<file path="config.mk">
export PLATFORM = asap7
export DESIGN_NAME = args_chan_arb_flat
export DESIGN_NICKNAME = d
export VERILOG_FILES = /design/src/rtl/args_chan_arb_pkg.sv /design/src/rtl/args_chan_arb_if.sv /design/src/rtl/args_chan_arb_rr_pick.sv /design/src/rtl/args_chan_arb.sv /design/src/flat_wrapper.sv
export SDC_FILE = /design/constraint.sdc
export NUM_CORES = 1
export LEC_CHECK = 0
export BUFFER_PORTS_ARGS = -buffer_cell BUFx2_ASAP7_75t_R
export CAP_MARGIN = 20
export CORE_MARGIN = 1.2
export CORE_UTILIZATION = 46
export CORNER = TC
export DETAILED_ROUTE_END_ITERATION = 16
export GPL_TIMING_DRIVEN = 0
export PLACE_DENSITY = 0.74
export SETUP_SLACK_MARGIN = 15.0
export SLEW_MARGIN = 20
export SYNTH_ARGS = -nofsm -noshare
export SYNTH_HDL_FRONTEND = slang
export SYNTH_SLANG_ARGS = --single-unit
</file>
<file path="constraint.sdc">
# times in ps, capacitances in fF
create_clock -name clk -period 830 [get_ports clk]
set_input_delay 166 -clock clk [delete_from_list [all_inputs] [get_ports clk]]
set_output_delay 166 -clock clk [all_outputs]
set_load 1 [all_outputs]
</file>
<file path="src/rtl/args_chan_arb_pkg.sv">
// Shared definitions for the channel arbiter: FSM encoding and channel-count helper.
package args_pkg;

    typedef enum logic [1:0] {
        IDLE = 2'd0,
        OWN  = 2'd1,
        GAP  = 2'd2
    } state_t;

    function automatic int ch_count(input int n);
        return 1 << n;
    endfunction

endpackage

</file>
<file path="src/rtl/args_chan_arb_if.sv">
// Request/grant bus between the requesting channels and the round-robin arbiter.
interface args_chan_arb_if #(
    parameter int N  = 2,
    parameter int BW = 8
);
    import args_pkg::*;

    // req is a level per channel. beat/done only count while c_vld=1.
    // c, c_vld, beat_cnt and tmo are registered. state/ptr are debug views.
    logic [(1<<N)-1:0] req;
    logic              beat;
    logic              done;
    logic [N-1:0]      c;
    logic              c_vld;
    logic [BW-1:0]     beat_cnt;
    logic              tmo;
    state_t            state;
    logic [N-1:0]      ptr;

    modport master (
        output req, beat, done,
        input  c, c_vld, beat_cnt, tmo, state, ptr
    );

    modport slave (
        input  req, beat, done,
        output c, c_vld, beat_cnt, tmo, state, ptr
    );

endinterface

</file>
<file path="src/rtl/args_chan_arb_rr_pick.sv">
// Rotate-priority pick: lowest set request at or after ptr, wrapping modulo CH.
module args_rr_pick #(
    parameter int N = 2
) (
    input  logic [(1<<N)-1:0] req,
    input  logic [N-1:0]      ptr,
    output logic [N-1:0]      win,
    output logic              any
);
    localparam int CH = 1 << N;

    logic [2*CH-1:0] dbl;
    logic [CH-1:0]   rot;
    logic [N-1:0]    off;

    always_comb begin
        dbl = {req, req} >> ptr;
        rot = dbl[CH-1:0];
        off = '0;
        // Scan downward so the lowest set offset is the one that sticks.
        for (int i = CH - 1; i >= 0; i--) begin
            if (rot[i]) off = N'(i);
        end
        win = ptr + off;
        any = |req;
    end

endmodule

</file>
<file path="src/rtl/args_chan_arb.sv">
// Round-robin channel arbiter: one owner at a time, one idle cycle between owners.
module args_chan_arb
    import args_pkg::*;
#(
    parameter int N         = 2,
    parameter int BW        = 8,
    parameter int MAX_BEATS = 16
) (
    input  logic         clk,
    input  logic         rst,
    args_chan_arb_if.slave bus
);
    localparam int CH = ch_count(N);
    localparam logic [BW-1:0] LAST = BW'((MAX_BEATS == 0) ? 0 : MAX_BEATS - 1);

    state_t        state;
    logic [N-1:0]  ptr;
    logic [N-1:0]  c_q;
    logic          vld_q;
    logic [BW-1:0] cnt_q;
    logic          tmo_q;

    logic [N-1:0]  win;
    logic          any;
    logic          rel_done;
    logic          rel_drop;
    logic          rel_tmo;

    args_rr_pick #(.N(N)) u_pick (
        .req (bus.req),
        .ptr (ptr),
        .win (win),
        .any (any)
    );

    always_comb begin
        rel_done = bus.done;
        rel_drop = ~bus.req[c_q];
        rel_tmo  = (MAX_BEATS != 0) && bus.beat && (cnt_q == LAST);
    end

    always_ff @(posedge clk) begin
        if (!rst) begin
            state <= IDLE;
            ptr   <= '0;
            c_q   <= '0;
            vld_q <= 1'b0;
            cnt_q <= '0;
            tmo_q <= 1'b0;
        end else begin
            tmo_q <= 1'b0;
            case (state)
                OWN: begin
                    if (bus.beat && (cnt_q != {BW{1'b1}})) cnt_q <= cnt_q + BW'(1);
                    if (rel_done || rel_drop || rel_tmo) begin
                        vld_q <= 1'b0;
                        ptr   <= c_q + N'(1);
                        // tmo only when the beat budget is the sole reason to let go.
                        tmo_q <= rel_tmo && !rel_done && !rel_drop;
                        state <= GAP;
                    end
                end
                default: begin
                    // IDLE and the gap cycle both arbitrate with the updated ptr.
                    if (any) begin
                        c_q   <= win;
                        vld_q <= 1'b1;
                        cnt_q <= '0;
                        state <= OWN;
                    end else begin
                        state <= IDLE;
                    end
                end
            endcase
        end
    end

    assign bus.c        = c_q;
    assign bus.c_vld    = vld_q;
    assign bus.beat_cnt = cnt_q;
    assign bus.tmo      = tmo_q;
    assign bus.state    = state;
    assign bus.ptr      = ptr;

endmodule

</file>
<file path="src/flat_wrapper.sv">
// flat-port wrapper written by rule: the top's interface ports become plain ports
module args_chan_arb_flat import args_pkg::*;
#(
    parameter int N         = 2,
    parameter int BW        = 8,
    parameter int MAX_BEATS = 16
)
  (clk, rst, bus_req, bus_beat, bus_done, bus_c, bus_c_vld, bus_beat_cnt, bus_tmo, bus_state, bus_ptr);
  args_chan_arb_if #(.N(N), .BW(BW)) bus_i ();
  input  logic clk;
  input  logic rst;
  input wire logic [$bits(bus_i.req)-1:0] bus_req;
  input wire logic [$bits(bus_i.beat)-1:0] bus_beat;
  input wire logic [$bits(bus_i.done)-1:0] bus_done;
  output wire logic [$bits(bus_i.c)-1:0] bus_c;
  output wire logic [$bits(bus_i.c_vld)-1:0] bus_c_vld;
  output wire logic [$bits(bus_i.beat_cnt)-1:0] bus_beat_cnt;
  output wire logic [$bits(bus_i.tmo)-1:0] bus_tmo;
  output wire logic [$bits(bus_i.state)-1:0] bus_state;
  output wire logic [$bits(bus_i.ptr)-1:0] bus_ptr;
  assign bus_i.req = bus_req;
  assign bus_i.beat = bus_beat;
  assign bus_i.done = bus_done;
  assign bus_c = bus_i.c;
  assign bus_c_vld = bus_i.c_vld;
  assign bus_beat_cnt = bus_i.beat_cnt;
  assign bus_tmo = bus_i.tmo;
  assign bus_state = bus_i.state;
  assign bus_ptr = bus_i.ptr;
  args_chan_arb #(.N(N), .BW(BW), .MAX_BEATS(MAX_BEATS)) u_core (.clk(clk), .rst(rst), .bus(bus_i));
endmodule
</file>
==> reports/metrics.yaml, run 1 <==
row_count: 20
ff2ff_path_depth: 5
vdd_drop_max_mv: 1.238
worstPathMaxFanout: 8
setup_viol: 0
nets: 161
grt_pass1_vias: 1192
synth_fp_nets: 133
diodes: 0
cp_data_arrival_time_ps: 169
end_kind: "output pin"
synth_seq_cells: 16
start_kind: "flop"
finalSetupTns_ps: 0
syn_to_final_growth_pct: 21.15
yosysSeqAreaShare: 0.3223
die_y_microns: 8.010
grt_max_degree: 11
worst_slack_ps: 495.4
timing.final.crit_period_ps: 334.6
worstPathRequired_ps: 664
dp_slack_ps: 452.0
finalHoldViolCount: 0
gr-total-overflow: 0
syn_area_sq_um: 14.48
rsz0062_at_grt: "false"
die_x_microns: 8.010
clock_sinks: 16
hold_start: "u_core.bus.beat_cnt[7]$_SDFFE_PN0P_"
period_share: 0.4031
start_util: 0.4820
drt-total-wl_microns: 297
p_leak_nw: 14.58
firstDrtPassIters: 2
hpwl_microns: 228.6
clkLatencyLatePin_ps: 43
hold_class: "flop to flop"
worst_pin_slew_ps: 58.65
max_freq_ghz: 2.989
drc: 0
grt_pass1_wl_microns: 522
fin_skew_ps: 3.046
path_class: "flop to output pin"
status: "finished, final reports clean"
synth.distinct_cells: 27
syn_avg_cell_area_sq_um: 0.1158
power_density_mw_per_mm2: 3223
clockBufferDepth: 2
final_layout_size_suffix_gt1_frac: 0.4040
grtUsageTotal: 0.05810
vias: 1273
dpl_cell_area_sq_um: 17.32
detail-route-antenna-nets: 0
place_congestion: 0.4529
wl_per_cell_microns: 1.555
vias_per_cell: 6.665
synthCells: 125
synth_warnings: 1
cap_violations: 0
cts_buffers: 3
dr.first_iter.drc_count: 23
cts_setup_buffers: 0
power_uw: 56.53
clock-root-buffer: "BUFx2"
io-pin-count: 24
clkTransAtPathRegs_ps: 27
hold_depth: 1
r2r_start: "u_core.bus.beat_cnt[0]$_SDFFE_PN0P_"
port-buffer-count: 23
cts_tree: "built"
coreArea_sq_um: 30.03
final_area_sq_um: 17.54
crit_start: "u_core.bus.ptr[0]$_SDFFE_PN0P_"
ctsResizeCount: 0
cts_hold_buf: 0
cts_max_level: 1
slew_headroom: 0.8167
drv_slew: 0
fp.dieArea_sq_um: 64.16
flip-flops by register name (all words and copies together) (netlist names):
signal	count
u_core.bus.beat_cnt	8
u_core.bus.c	2
u_core.bus.c_vld	1
u_core.bus.ptr	2
u_core.bus.state	2
u_core.bus.tmo	1
metal layers:
| metal | global-route usage | vias up | routed length, microns |
|---|---|---|---|
| M1 | - | 510 | - |
| M2 | 0.1370 | 669 | 116 |
| M3 | 0.1044 | 75 | 136 |
| M4 | 0.01860 | 19 | 27 |
| M5 | 0.02413 | 0 | 16 |
| M6 | 0 | 0 | 0 |
| M7 | 0 | - | 0 |
power by group:
| group | switching, mW | total, mW | internal (mW) |
|---|---|---|---|
| clock | 0.00679 | 0.0106 | 0.00377 |
| sequential | 0.00177 | 0.0269 | 0.0251 |
| combinational | 0.00920 | 0.0191 | 0.00986 |
cells in the final DEF (no fill, tap or decap):
| master | count |
|---|---|
| BUFx2 | 29 |
| INVx1 | 20 |
| DFFHQNx1 | 16 |
| AO21x1 | 13 |
| AND2x2 | 8 |
| NOR2x1 | 7 |
| OA211x2 | 7 |
| NAND2x1 | 6 |
| OR3x1 | 5 |
| AO32x2 | 5 |
| AND5x1 | 4 |
| AND3x1 | 4 |
| OA21x2 | 4 |
| OR4x1 | 3 |
| OR2x2 | 3 |
| AO32x1 | 3 |
| AND4x1 | 3 |
| AOI21x1 | 2 |
| INVx2 | 1 |
| AO22x1 | 1 |
| OR3x2 | 1 |
| OR4x2 | 1 |
| OR5x1 | 1 |
| AO221x1 | 1 |
| AOI211x1 | 1 |
| AO33x2 | 1 |
| XNOR2x2 | 1 |
cells by family after synthesis:
logic type / after synthesis / share of synthesized area
and+or+nand+nor: 46 / 0.2971
AOI/OAI and AO/OA: 38 / 0.2900
buffers and inverters: 24 / 0.07956
DFF: 16 / 0.3223
xor gates and xnor gates: 1 / 0.01108
cell usage after synthesis:
cell	number	area share
AND2x2	8	0.048
AND3x1	4	0.024
AND4x1	3	0.021
AND5x1	4	0.032
AO21x1	13	0.079
AO221x1	1	0.010
AO22x1	1	0.0091
AO32x1	3	0.024
AO32x2	5	0.045
AO33x2	1	0.010
AOI211x1	1	0.012
AOI21x1	2	0.016
BUFx2	3	0.015
DFFHQNx1	16	0.32
INVx1	20	0.060
INVx2	1	0.0040
NAND2x1	6	0.036
NOR2x1	7	0.042
OA211x2	7	0.056
OA21x2	4	0.028
OR2x2	3	0.018
OR3x1	5	0.030
OR3x2	1	0.0070
OR4x1	3	0.021
OR4x2	1	0.0081
OR5x1	1	0.0081
XNOR2x2	1	0.011
final timing paths:
path	end	slack, ps
setup / recovery	bus_ptr[0]	495
hold / removal	u_core.bus.beat_cnt[7]$_SDFFE_PN0P_	66
hold reg to reg	u_core.bus.beat_cnt[7]$_SDFFE_PN0P_	66
setup reg to reg	u_core.bus.beat_cnt[6]$_SDFFE_PN0P_	538
metrics by stage:
stage	std cells	util	hold slack (ps)
5_1_grt	191	0.5840	70.06
4_1_cts	191	0.5840	66.13
6_report	191	0.5840	66.37
3_3_place_gp	188	0.5767	65.20
3_5_place_dp	188	0.5767	66.44
2_1_floorplan	125	-	61.56
layout make-up:
class                   count  area (sq um)
clock buffers               3        0.2187
plain buffers               3        0.2187
well taps                  40         1.166
repair buffers             23         1.677
multi-input cells          85         8.661
flip-flops and latches     16         4.666
fillers                   187         12.50
inverters                  21        0.9331
worst max-delay path: stages (launching register included):
cell,delay [ps]
DFFHQNx1,53
BUFx2,31
INVx1,18
BUFx2,24
No activity file was read; power rests on OpenSTA's default activity.
==> run 2: changes to the inputs <==
PLACE_DENSITY = 0.77   (was 0.74)
clock period = 293 ps   (was 830 ps; I/O delays follow)
==> reports/metrics.yaml, run 2 (same netlist as run 1, synthesis figures left out) <==
status: "finished, final reports clean"  # unchanged
hold_class: "primary input to flop"  # was flop to flop
syn_to_final_growth_pct: 24.97  # was 21.15%
clock-root-buffer: "BUFx2"  # unchanged
port-buffer-count: 23  # unchanged
start_kind: "flop"  # unchanged
cts_tree: "built"  # unchanged
r2r_start: "u_core.bus.beat_cnt[2]$_SDFFE_PN0P_"  # was u_core.bus.beat_cnt[0]$_SDFFE_PN0P_
cts_max_level: 1  # unchanged
vias: 1352  # was 1,273
detail-route-antenna-nets: 0  # unchanged
period_share: 0.9155
final_area_sq_um: 18.09  # was 17.54 sq um
max_freq_ghz: 3.728
nets: 166  # was 161
r2r-end: "u_core.bus.beat_cnt[6]$_SDFFE_PN0P_"  # unchanged
grt_pass1_wl_microns: 520  # was 522 microns
p_int_uw: 116.2  # was 38.75 uW
min_to: "u_core.bus.beat_cnt[6]$_SDFFE_PN0P_"  # was u_core.bus.beat_cnt[7]$_SDFFE_PN0P_
grt_pass1_vias: 1213  # was 1,192
grtUsagem3: 0.1153  # was 0.1044
grtUsagem4: 0.02418  # was 0.01860
p_sw_uw: 52.07  # was 17.76 uW
hold_depth: 3  # was 1
place_inst: 188  # unchanged
drt-total-wl_microns: 316  # was 297 microns
p_clk_frac: 0.219  # was 0.187
power_frac_comb: 0.330  # was 0.337
vias_per_cell: 6.863  # was 6.665
critPathSlowestCell: "DFFHQNx1"  # unchanged
crit_path_max_incr_delay_ps: 61  # was 53 ps
final_cell_mix: "29 x BUFx2, 20 x INVx1, 16 x DFFHQNx1"  # unchanged
worst_pin_slew_ps: 55.27  # was 58.65 ps
grt.busiest_layer: "M2"  # unchanged
whs_ps: 57.73  # was 66.37 ps
hpwl_microns: 241.1  # was 228.6 microns
grt_max_degree: 11  # unchanged
fin_skew_ps: 3.255  # was 3.046 ps
p_seq_frac: 0.450  # was 0.476
timing.final.crit_period_ps: 268.2
clkLatencyLatePin_ps: 44  # was 43 ps
dp_slack_ps: 3.679  # was 452.0 ps
worstPathCellList: "OR4x1, OR5x1, AOI21x1, AO21x1, AO32x2"  # was BUFx2, INVx1, BUFx2
final_layout_size_suffix_gt1_frac: 0.4268  # was 0.4040
row_count: 20  # unchanged
worstPathMaxFanout: 8  # unchanged
clockBufferDepth: 2  # unchanged
largest_reg_flops: 8  # unchanged
p_leak_nw: 15.73  # was 14.58 nW
drc: 0  # unchanged
die_x_microns: 8.010  # unchanged
p_sw_frac: 0.3093  # was 0.3142
worstPathRequired_ps: 325  # was 664 ps
start_util: 0.4820  # unchanged
cp_data_arrival_time_ps: 301  # was 169 ps
power_density_mw_per_mm2: 9303  # was 3223 mW/mm^2
io-pin-count: 24  # unchanged
worst_slack_ps: 24.77  # was 495.4 ps
end_kind: "flop"  # was output pin
gr-usage-m2: 0.1314  # was 0.1370
grtUsageTotal: 0.05949  # was 0.05810
path_class: "flop to flop"  # was flop to output pin
dpl_cell_area_sq_um: 17.32  # unchanged
firstDrtPassIters: 4  # was 2
hold_start: "rst"  # was u_core.bus.beat_cnt[7]$_SDFFE_PN0P_
fillers: 166  # was 187
ff2ff_path_depth: 5  # unchanged
reg2reg_slack_ps: 25  # was 538 ps
ctsResizeCount: 0  # unchanged
setup_viol: 0  # unchanged
slew_headroom: 0.8273  # was 0.8167
rsz0062_at_grt: "false"  # unchanged
power_uw: 168.3  # was 56.53 uW
cap_violations: 0  # unchanged
place_congestion: 0.4896  # was 0.4529
finalHoldViolCount: 0  # unchanged
final_common_cell: "BUFx2"  # unchanged
dr.first_iter.drc_count: 31  # was 23
fin_cells: 197  # was 191
cts_buffers: 3  # unchanged
coreArea_sq_um: 30.03  # unchanged
fin_util: 0.6024  # was 0.5840
clock_sinks: 16  # unchanged
die_y_microns: 8.010  # unchanged
clkTransAtPathRegs_ps: 28  # was 27 ps
gr-total-overflow: 0  # unchanged
vdd_drop_max_mv: 4.333  # was 1.238 mV
drv_slew: 0  # unchanged
wl_per_cell_microns: 1.604  # was 1.555 microns
fp.dieArea_sq_um: 64.16  # unchanged
finalSetupTns_ps: 0  # unchanged
diodes: 0  # unchanged
cts_hold_buf: 0  # unchanged
run 2: power by group through the flow:
stage          sequential [mW]  combinational [mW]  clock, mW
4_1_cts                 0.0757              0.0554     0.0374
3_5_place_dp            0.0790              0.0542          0
3_3_place_gp            0.0789              0.0535          0
5_1_grt                 0.0761              0.0583     0.0393
6_report                0.0758              0.0556     0.0369
2_1_floorplan           0.0784              0.0419          0
run 2: worst max-delay path by stage:
| stage | slack [ps] | from | endpoint |
|---|---|---|---|
| floorplan | 19 | u_core.bus.beat_cnt[0]$_SDFFE_PN0P_ | u_core.bus.beat_cnt[1]$_SDFFE_PN0P_ |
| global placement | 3 | u_core.bus.beat_cnt[0]$_SDFFE_PN0P_ | u_core.bus.beat_cnt[6]$_SDFFE_PN0P_ |
| detailed placement | 4 | u_core.bus.beat_cnt[0]$_SDFFE_PN0P_ | u_core.bus.beat_cnt[3]$_SDFFE_PN0P_ |
| CTS | 16 | u_core.bus.beat_cnt[2]$_SDFFE_PN0P_ | u_core.bus.beat_cnt[4]$_SDFFE_PN0P_ |
| global route | 18 | u_core.bus.beat_cnt[2]$_SDFFE_PN0P_ | u_core.bus.beat_cnt[6]$_SDFFE_PN0P_ |
| finish | 25 | u_core.bus.beat_cnt[2]$_SDFFE_PN0P_ | u_core.bus.beat_cnt[6]$_SDFFE_PN0P_ |
run 2: final cells by class:
class / instances / area (sq um) / share of cell area
inverters: 21 / 0.9331 / 0.05157
multi-input cells: 85 / 8.661 / 0.4786
plain buffers: 3 / 0.2187 / 0.01209
flip-flops and latches: 16 / 4.666 / 0.2579
well taps: 40 / 1.166 / 0.06446
clock buffers: 4 / 0.3353 / 0.01853
repair buffers: 28 / 2.114 / 0.1168
run 2: worst max-delay path: cells and delay by family, from the launching register on:
family | cells | cell delay [ps]
simple gates | 2 | 108
flops | 1 | 61
compound gates | 3 | 87
run 2: repair_timing:
action,4_1_cts,5_1_grt
pin swaps,0,2
endpoints found under the setup margin,7,7
setup buffers,2,3
run 2: metal layers:
metal | up-vias | wire [microns]
M6 | 0 | 0
M5 | 0 | 12
M1 | 521 | -
M7 | - | 0
M4 | 21 | 28
M2 | 709 | 121
M3 | 101 | 153
==> run 3: changes to the inputs <==
RECOVER_POWER = 100   (was default)
==> reports/metrics.yaml, run 3 (same netlist as run 1, synthesis figures left out) <==
worst_pin_slew_ps: 55.11  # was 55.27 ps
fin_util: 0.6000  # was 0.6024
nets: 166  # unchanged
p_sw_frac: 0.3088  # was 0.3093
diodes: 0  # unchanged
slew_headroom: 0.8278  # was 0.8273
dr.first_iter.drc_count: 21  # was 31
grt_pass1_vias: 1213  # unchanged
p_seq_frac: 0.451  # was 0.450
largest_reg_flops: 8  # unchanged
io-pin-count: 24  # unchanged
final_layout_size_suffix_gt1_frac: 0.4204  # was 0.4268
die_y_microns: 8.010  # unchanged
final_cell_mix: "33 x BUFx2, 21 x INVx1, 16 x DFFHQNx1"  # was 29 x BUFx2, 20 x INVx1, 16 x DFFHQNx1
critPathBufInv: 0  # unchanged
worstPathRequired_ps: 325  # about the same
finalSetupTns_ps: 0  # unchanged
clock_sinks: 16  # unchanged
period_share: 0.9131  # was 0.9155
timing.final.crit_period_ps: 267.5  # was 268.2 ps
vias_per_cell: 6.716  # was 6.863
rsz0062_at_grt: "false"  # unchanged
power_density_mw_per_mm2: 9319  # was 9303 mW/mm^2
clock-root-buffer: "BUFx2"  # unchanged
die_x_microns: 8.010  # unchanged
finalHoldViolCount: 0  # unchanged
p_int_uw: 116.1  # was 116.2 uW
detail-route-antenna-nets: 0  # unchanged
max_freq_ghz: 3.738  # was 3.728 GHz
end_kind: "flop"  # unchanged
drt-total-wl_microns: 316  # unchanged
cts_max_level: 1  # unchanged
ctsResizeCount: 0  # unchanged
clkLatencyLatePin_ps: 44  # about the same
worstPathCellList: "OR4x1, OR5x1, AOI21x1, AO21x1, AO32x2"  # unchanged
worstPathMaxFanout: 8  # unchanged
p_sw_uw: 51.85  # was 52.07 uW
setup_viol: 0  # unchanged
cp_data_arrival_time_ps: 299  # was 301 ps
critPathSlowestCell: "DFFHQNx1"  # unchanged
drc: 0  # unchanged
vias: 1323  # was 1,352
grt_pass1_wl_microns: 520  # unchanged
clkTransAtPathRegs_ps: 28  # about the same
coreArea_sq_um: 30.03  # unchanged
hold_class: "primary input to flop"  # unchanged
cap_violations: 0  # unchanged
gr-total-overflow: 0  # unchanged
power_frac_comb: 0.330  # about the same
place_congestion: 0.4896  # unchanged
vdd_drop_max_mv: 4.347  # was 4.333 mV
fin_skew_ps: 3.813  # was 3.255 ps
cts_hold_buf: 0  # unchanged
wl_per_cell_microns: 1.604  # unchanged
start_kind: "flop"  # unchanged
port-buffer-count: 23  # unchanged
hpwl_microns: 241.1  # unchanged
crit_path_max_incr_delay_ps: 61  # about the same
start_util: 0.4820  # unchanged
row_count: 20  # unchanged
cts_buffers: 3  # unchanged
p_leak_nw: 15.43  # was 15.73 nW
cts_tree: "built"  # unchanged
path_class: "flop to flop"  # unchanged
grtUsageTotal: 0.05949  # unchanged
grt_max_degree: 11  # unchanged
final_common_cell: "BUFx2"  # unchanged
p_clk_frac: 0.219  # about the same
firstDrtPassIters: 2  # was 4
syn_to_final_growth_pct: 24.47  # was 24.97%
cp_top_family: "simple AND/OR/NAND/NOR gates"  # unchanged
fp.dieArea_sq_um: 64.16  # unchanged
clockBufferDepth: 2  # unchanged
status: "finished, final reports clean"  # unchanged
drv_slew: 0  # unchanged
==> run 3: worst paths after layout <==
path | start | endpoint | slack, ps | cells past startpoint
setup / recovery | u_core.bus.beat_cnt[2]$_SDFFE_PN0P_ | u_core.bus.beat_cnt[6]$_SDFFE_PN0P_ | 25 | 5
hold / removal | rst | u_core.bus.beat_cnt[6]$_SDFFE_PN0P_ | 58 | 3
setup reg to reg | u_core.bus.beat_cnt[2]$_SDFFE_PN0P_ | u_core.bus.beat_cnt[6]$_SDFFE_PN0P_ | 25 | 5
hold reg to reg | u_core.bus.beat_cnt[7]$_SDFFE_PN0P_ | u_core.bus.beat_cnt[7]$_SDFFE_PN0P_ | 65 | 1
==> run 3: what timing repair did <==
item	4_1_cts	5_1_grt
pin swaps	0	2
endpoints found under the setup margin	7	7
setup buffers	2	3
==> run 3: metrics by stage <==
stage / power, mW / hold WS, ps / instance area, sq um / cells / worst slack [ps]
after floorplan: 0.1203 / 61.56 / 14.48 / 125 / 19.02
after detailed placement: 0.1332 / 64.90 / 17.32 / 188 / 3.679
after global placement: 0.1324 / 64.11 / 17.32 / 188 / 3.066
final: 0.1679 / 58.18 / 18.02 / 197 / 25.47
after global routing: 0.1735 / 56.92 / 18.02 / 197 / 18.92
after CTS: 0.1685 / 57.53 / 17.83 / 194 / 16.08
==> run 3: per-layer routing <==
| layer | track usage | wire length (microns) |
|---|---|---|
| M7 | 0 | 0 |
| M6 | 0 | 0 |
| M5 | 0.01841 | 12 |
| M4 | 0.02418 | 31 |
| M3 | 0.1153 | 152 |
| M2 | 0.1314 | 119 |
==> run 3: power groups by stage <==
stage          sequential [mW]  combinational [mW]  clock [mW]
2_1_floorplan           0.0784              0.0419           0
3_3_place_gp            0.0789              0.0535           0
3_5_place_dp            0.0790              0.0542           0
4_1_cts                 0.0757              0.0554      0.0374
5_1_grt                 0.0760              0.0582      0.0393
6_report                0.0757              0.0554      0.0368
==> run 3: cell type report <==
cell class / count / area [sq um]
fill: 167 / 12.01
inverter: 21 / 0.9185
timing repair buffer: 28 / 2.056
clock buffer: 4 / 0.3353
multi-input combinational: 85 / 8.661
buffer: 3 / 0.2187
tap: 40 / 1.166
sequential: 16 / 4.666
==> run 3: tightest hold or removal path, stage by stage <==
cell and delay, ps:
BUFx2 16, AND5x1 22, AO32x2 21
